## src/rtl/elastic_pipe_reg.sv

```systemverilog
// elastic_pipe_reg: DEPTH-stage valid/ready register pipeline with bubble collapsing and flush.
// Define ELASTIC_PIPE_OCCUPANCY_EN to add the occupancy output (popcount of stage valid bits).
module elastic_pipe_reg #(
    parameter int WIDTH = 8,
    parameter int DEPTH = 4
) (
    input  logic             clk,
    input  logic             rst,
    input  logic             flush,
    input  logic             in_valid,
    output logic             in_ready,
    input  logic [WIDTH-1:0] in_data,
    output logic             out_valid,
    input  logic             out_ready,
    output logic [WIDTH-1:0] out_data
`ifdef ELASTIC_PIPE_OCCUPANCY_EN
    ,
    output logic [$clog2(DEPTH+1)-1:0] occupancy
`endif
);
    logic [DEPTH-1:0] valid;
    logic [DEPTH-1:0] move;
    logic [DEPTH-1:0] ready;
    logic [DEPTH-1:0] up_valid;
    logic [WIDTH-1:0] data    [DEPTH];
    logic [WIDTH-1:0] up_data [DEPTH];
    logic             m;

    // Resolve movement from the output end backwards so a stage may advance into a slot being vacated.
    always_comb begin
        m = valid[DEPTH-1] & out_ready;
        move = '0;
        move[DEPTH-1] = m;
        for (int k = DEPTH - 2; k >= 0; k--) begin
            m = valid[k] & (~valid[k+1] | m);
            move[k] = m;
        end
        ready = ~valid | move;
    end

    always_comb begin
        up_valid = '0;
        up_valid[0] = in_valid;
        up_data[0] = in_data;
        for (int k = 1; k < DEPTH; k++) begin
            up_valid[k] = valid[k-1];
            up_data[k] = data[k-1];
        end
    end

    assign in_ready  = ready[0] & ~flush & ~rst;
    assign out_valid = valid[DEPTH-1] & ~flush;
    assign out_data  = data[DEPTH-1];

    always_ff @(posedge clk) begin
        if (rst) begin
            valid <= '0;
            for (int k = 0; k < DEPTH; k++) data[k] <= '0;
        end else if (flush) begin
            valid <= '0;
        end else begin
            for (int k = 0; k < DEPTH; k++) begin
                if (ready[k]) begin
                    valid[k] <= up_valid[k];
                    if (up_valid[k]) data[k] <= up_data[k];
                end
            end
        end
    end

`ifdef ELASTIC_PIPE_OCCUPANCY_EN
    always_comb begin
        occupancy = '0;
        for (int k = 0; k < DEPTH; k++) occupancy = occupancy + ($clog2(DEPTH+1))'(valid[k]);
    end
`endif
endmodule

```

## config.mk

```make
export PLATFORM = asap7
export DESIGN_NAME = elastic_pipe_reg
export DESIGN_NICKNAME = d
export VERILOG_FILES = /design/src/rtl/elastic_pipe_reg.sv
export SDC_FILE = /design/constraint.sdc
export NUM_CORES = 1
export LEC_CHECK = 0
export BUFFER_PORTS_ARGS = -buffer_cell BUFx2_ASAP7_75t_R
export CAP_MARGIN = 20
export CORE_UTILIZATION = 55
export CORNER = BC
export CTS_BUF_LIST = BUFx8_ASAP7_75t_R
export DETAILED_ROUTE_END_ITERATION = 6
export PLACE_DENSITY = 0.74
export SYNTH_ARGS = -nofsm -noshare
export SYNTH_HDL_FRONTEND = slang
export SYNTH_SLANG_ARGS = --single-unit
```

## constraint.sdc

```tcl
# times in ps, capacitances in fF
create_clock -name clk -period 365 [get_ports clk]
set_input_delay 36.5 -clock clk [delete_from_list [all_inputs] [get_ports clk]]
set_output_delay 36.5 -clock clk [all_outputs]
set_load 0.5 [all_outputs]
```

==> qor.yml, run 1 <==
outcome:
  status: "finished, final reports clean"
sta:
  fin_hold_ws_ps: 17.4
  fin_crit_ps: 222
  fin_skew_ps: 2.04
  hold_viol: 0
  max_freq_ghz: 4.51
  period_share_pct: 60.7
  tns_ps: 0
  worst_pin_slew_ps: 117
  grt_setup_unrepaired: "no"
  slew_headroom_pct: 63.6
  drv_slew: 0
  final-setup-viol-count: 0
worst_setup_path:
  endpoint_kind: "primary output"
  required_ps: 329
  path_cells: "OR5x2, AND2x2, BUFx2"
  start_kind: "flop"
  crit_path_max_incr_delay_ps: 59
  path_class: "reg2out"
  critPathArrivalTime_ps: 185
  worstPathBufferInverterCount: 1
  cp_max_fo: 11
  critical-path-slowest-cell: "OR5x2"
  cp_top_family: "simple AND/OR/NAND/NOR gates"
final_layout:
  n_antenna_cell: 0
  area_growth_pct: 13.1
  drive_gt1_share_pct: 32.9
  layout.nets: 180
  filler_cell_count: 201
placed_design:
  dp_hpwl_um: 246
  routabilityCongestion: 0.462
  io_buffers: 22
clocking:
  cts_setup_buffers: 0
  htree_levels: 2
  numCtsBuffers: 5
  ctsResizeCount: 0
  cts_tree: "built"
  cts_buffer_depth: 2
  cts-root-buf: "BUFx8"
  clock_latency_ps: 36
  hold_buffers: 0
  clock-sinks: 36
  clkSlewWorstSetupHoldPaths_ps: 11
synth:
  syn-num-nets: 161
  async_reset_ff_share_pct: 0
  yosysTopAreaCell: "DFFHQNx1"
  synth_area_sq_um: 23.1
  ys.warnings.count: 1
  yosysTopAreaCellShare_pct: 45.4
  ys_types: 22
  yosys_most_used_dff: "DFFHQNx1"
  syn_inst: 148
  ys_ff_latch: 36
  ys_seq_area_share_pct: 45.4
  synthTopCellsByArea: "DFFHQNx1 (45%), OA22x2 (10%), AOI21x1 (8.1%), AOI211x1 (7.6%), AOI221x1 (6.2%)"
  synth_common_cells: "DFFHQNx1 (36), INVx1 (19), AOI21x1 (16), OA22x2 (16), AND3x1 (15)"
  yosysMostFrequentCell: "DFFHQNx1"
  syn_avg_cell_area_sq_um: 0.156
pwr:
  p_leak_nw: 13.9
  peakVddDrop_mv: 3.32
  power.total_mw: 0.288
  cellPowerDensity_nw_per_um2: 11000
floorplanning:
  die_h_um: 8.48
  start_util_pct: 57.9
  io_pins: 23
  core.rowCount: 23
  core_area_sq_um: 39.9
  fp.dieArea_sq_um: 72.0
  die-width_um: 8.48
routing:
  vias: 1301
  wl_um: 307
  dr.pass1.iters: 3
  route.detailed.drc: 0
  dr_wl_m4_um: 22
  drt-initial-drc-count: 6
  route.m3.wl_um: 162
  viasPerCell: 6.11
  wl_per_cell_um: 1.44
  wl_m2_um: 108
  ant_nets: 0
grt:
  grt_max_degree: 37
  overflow: 0
  grt.total_usage_pct: 6.21
  grt_pass1_vias: 1272
  grt_pass1_wl_um: 544
run:
  drv_cap: 0
hold_path:
  hp-class: "in2reg"
where the power goes:
group / switching (mW) / internal [mW]
Combinational: 0.0106 / 0.00761
Sequential: 0.00330 / 0.155
Clock: 0.0482 / 0.0635
Total: 0.0621 / 0.226
layout make-up:
type / count / area (sq um) / share of cell area, %
Multi-Input combinational cell: 82 / 10.8 / 41.5
Sequential cell: 36 / 10.5 / 40.1
Clock buffer: 5 / 0.875 / 3.34
Timing Repair Buffer: 22 / 1.60 / 6.13
Clock inverter: 2 / 0.102 / 0.390
Inverter: 20 / 0.889 / 3.40
Tap cell: 46 / 1.34 / 5.13
logic make-up (layout without fill, tap and decap cells):
| kind of cell | Yosys count | after routing | synth area share (%) |
|---|---|---|---|
| AO/OA/AOI/OAI | 52 | 52 | 33.2 |
| flip-flops | 36 | 36 | 45.4 |
| buffers and inverters | 30 | 49 | 7.69 |
| AND/OR/NAND/NOR | 30 | 30 | 13.7 |
per-layer routing:
| metal | track usage [%] | part of all wire [%] | vias to the layer above |
|---|---|---|---|
| M3 | 12.8 | 53 | 37 |
| M6 | 0 | 0 | 0 |
| M1 | - | - | 567 |
| M4 | 2.44 | 7.2 | 13 |
| M5 | 3.69 | 4.6 | 0 |
| M2 | 11.5 | 35 | 684 |
| M7 | 0 | 0 | - |
layout by cell type, fill, tap and decap left out:
cell type,n
AND4x1,1
NAND3x2,1
OA22x2,16
OR4x2,1
OR3x1,2
BUFx8,5
BUFx2,22
NOR2x1,4
AOI211x1,10
NOR2x2,2
INVx2,2
AOI21x1,16
DFFHQNx1,36
AND3x1,15
OA21x2,3
NAND2x2,1
OR5x2,1
AND2x2,1
INVx1,20
NOR3x1,1
AOI221x1,7
registers in the layout (all words and copies together) (netlist names):
name   flops
data      32
valid      4
final timing paths:
check             start         end  slack, ps  cells after the start
min               flush    valid[1]         17                      2
max reg2reg    valid[3]  data[0][0]        190                      3
min reg2reg  data[2][2]  data[3][2]         36                      1
max            valid[3]    in_ready        143                      3
stage by stage:
stage	instances	instance area, sq um	utilization (%)	setup slack [ps]
after floorplan	148	23.1	-	203
after global placement	206	25.2	63.1	170
after detailed placement	206	25.2	63.1	167
after CTS	213	26.2	65.5	143
after global routing	213	26.2	65.5	138
final	213	26.2	65.5	143
No activity file was read; power rests on OpenSTA's default activity.
==> run 2, diff against run 1 <==
--- a/config.mk
+++ b/config.mk
@@ -7,7 +7,7 @@
 export LEC_CHECK = 0
 export BUFFER_PORTS_ARGS = -buffer_cell BUFx2_ASAP7_75t_R
 export CAP_MARGIN = 20
-export CORE_UTILIZATION = 55
+export CORE_UTILIZATION = 53
 export CORNER = BC
 export CTS_BUF_LIST = BUFx8_ASAP7_75t_R
 export DETAILED_ROUTE_END_ITERATION = 6
==> constraint.sdc (replaced) <==
# times in ps, capacitances in fF
create_clock -name clk -period 190 [get_ports clk]
set_input_delay 19 -clock clk [delete_from_list [all_inputs] [get_ports clk]]
set_output_delay 19 -clock clk [all_outputs]
set_load 0.5 [all_outputs]
==> run 2 against run 1 <==
Setup slack worse by 140 ps. Flip-flop and latch count stayed put. Largest cell class unchanged. Largest power group unchanged. Global-route usage is 0.21 points lower. First-iteration DRC count grew to 4.0 times the previous value. Sequential share of layout area is 0.85 points lower.
==> qor.yml, run 2 (synthesized netlist as in run 1, its figures left out) <==
grt:
  grt_most_used_layer: "M3"
  grt_pass1_wl_um: 578
  use_m2_pct: 11.7
  grt.total_usage_pct: 6.00
  grt_max_degree: 33
  grt.m3_usage_pct: 12.2
  overflow: 0
  gr-usage-m4_pct: 2.69
  grt_pass1_vias: 1318
final_layout:
  filler_cell_count: 236
  layout_common_cells: "DFFHQNx1 (36), BUFx2 (24), INVx1 (19)"
  n_antenna_cell: 0
  largest_reg_flops: 32
  largestRegisters: "data: 32 flops, valid: 4 flops"
  finalInstanceArea_sq_um: 26.7
  regMostFlops: "data"
  final_common_cell: "DFFHQNx1"
  area_growth_pct: 15.6
  drive_gt1_share_pct: 35.5
  layout.nets: 184
sta:
  period_share_pct: 97.1
  final-setup-viol-count: 0
  max_freq_ghz: 5.42
  grt_setup_unrepaired: "no"
  fin_crit_ps: 185
  worst_pin_slew_ps: 79.3
  fin_skew_ps: 1.73
  tns_ps: 0
  drv_slew: 0
  hold_viol: 0
  slew_headroom_pct: 75.2
clocking:
  cts-root-buf: "BUFx8"
  cts_setup_buffers: 0
  clock_latency_ps: 36
  numCtsBuffers: 5
  ctsResizeCount: 0
  clkSlewWorstSetupHoldPaths_ps: 11
  htree_levels: 2
  cts_tree: "built"
  cts_buffer_depth: 2
  clock-sinks: 36
floorplanning:
  fp.dieArea_sq_um: 74.0
  die_h_um: 8.61
  core.rowCount: 24
  start_util_pct: 54.6
  core_area_sq_um: 42.3
  io_pins: 23
  die-width_um: 8.61
worst_setup_path:
  critical-path-slowest-cell: "DFFHQNx1"
  start_kind: "flop"
  path_cells: "OR5x2, AND2x2, BUFx2"
  crit_path_max_incr_delay_ps: 51
  required_ps: 171
  cp_max_fo: 5
  path_class: "reg2out"
  endpoint_kind: "primary output"
  critPathArrivalTime_ps: 166
pwr:
  intPower_mw: 0.458
  seq_power_share_pct: 52.1
  comb_power_share_pct: 6.1
  p_clk_share_pct: 41.8
  swShare_pct: 21.4
  peakVddDrop_mv: 4.32
  cellPowerDensity_nw_per_um2: 21800
  net-switching-power_mw: 0.125
  p_leak_nw: 14.4
outcome:
  status: "finished, final reports clean"
routing:
  route.detailed.drc: 0
  vias: 1345
  wl_per_cell_um: 1.47
  route.m3.wl_um: 168
  wl_m2_um: 125
  dr.pass1.iters: 3
  drt-initial-drc-count: 24
  viasPerCell: 6.11
  wl_um: 324
  dr_wl_m4_um: 20
  ant_nets: 0
run:
  drv_cap: 0
placed_design:
  routabilityCongestion: 0.486
  dpl-instance-area_sq_um: 25.4
  io_buffers: 22
  dp_hpwl_um: 259
hold_path:
  hp-class: "in2reg"
==> run 2: final timing paths <==
path              startpoint          to  slack [ps]  depth (start not counted)
hold / removal      in_valid    valid[0]           9                          2
setup / recovery    valid[3]    in_ready           5                          3
hold reg to reg   data[2][3]  data[3][3]          35                          1
setup reg to reg    valid[3]  data[0][7]          25                          4
==> run 2: repair_timing <==
| item | 4_1_cts | 5_1_grt |
|---|---|---|
| hold buffers | 2 | 0 |
| endpoints found under the setup margin | 0 | 0 |
| hold endpoints to repair | 1 | 0 |
==> run 2: power groups by stage <==
stage | Combinational, mW | Sequential, mW | Clock (mW)
3_5_place_dp | 0.0355 | 0.312 | 0
2_1_floorplan | 0.0284 | 0.311 | 0
3_3_place_gp | 0.0348 | 0.312 | 0
4_1_cts | 0.0361 | 0.304 | 0.247
5_1_grt | 0.0379 | 0.304 | 0.257
6_report | 0.0359 | 0.304 | 0.244
==> run 2: worst max-delay path, delay by kind of cell (launching register included) <==
family | cells | cell delay [ps]
buf+inv | 1 | 12
flops | 1 | 51
simple gates | 2 | 66
==> run 2: final cells by class <==
class	count	area (sq um)	share of cell area, %
Clock buffer	6	1.05	3.93
Timing Repair Buffer	26	1.92	7.20
Inverter	20	0.889	3.33
Tap cell	48	1.40	5.24
Sequential cell	36	10.5	39.3
Clock inverter	2	0.117	0.436
Multi-Input combinational cell	82	10.8	40.6
==> run 2: routing by layer <==
| metal | vias to the layer above | part of all wire [%] |
|---|---|---|
| M3 | 42 | 52 |
| M1 | 577 | - |
| M6 | 0 | 0 |
| M5 | 0 | 3.1 |
| M4 | 10 | 6.2 |
| M2 | 716 | 39 |
| M7 | - | 0 |
==> run 2: metrics by stage <==
stage	total power, mW	util, %	cells	setup WS, ps	hold slack [ps]
after global routing	0.599	63.1	220	1.48	8.94
after CTS	0.586	63.1	220	5.35	8.71
after detailed placement	0.347	60.0	210	31.0	33.8
after floorplan	0.340	-	148	42.3	32.0
after global placement	0.347	60.0	210	34.6	33.6
final	0.583	63.1	220	5.45	8.58
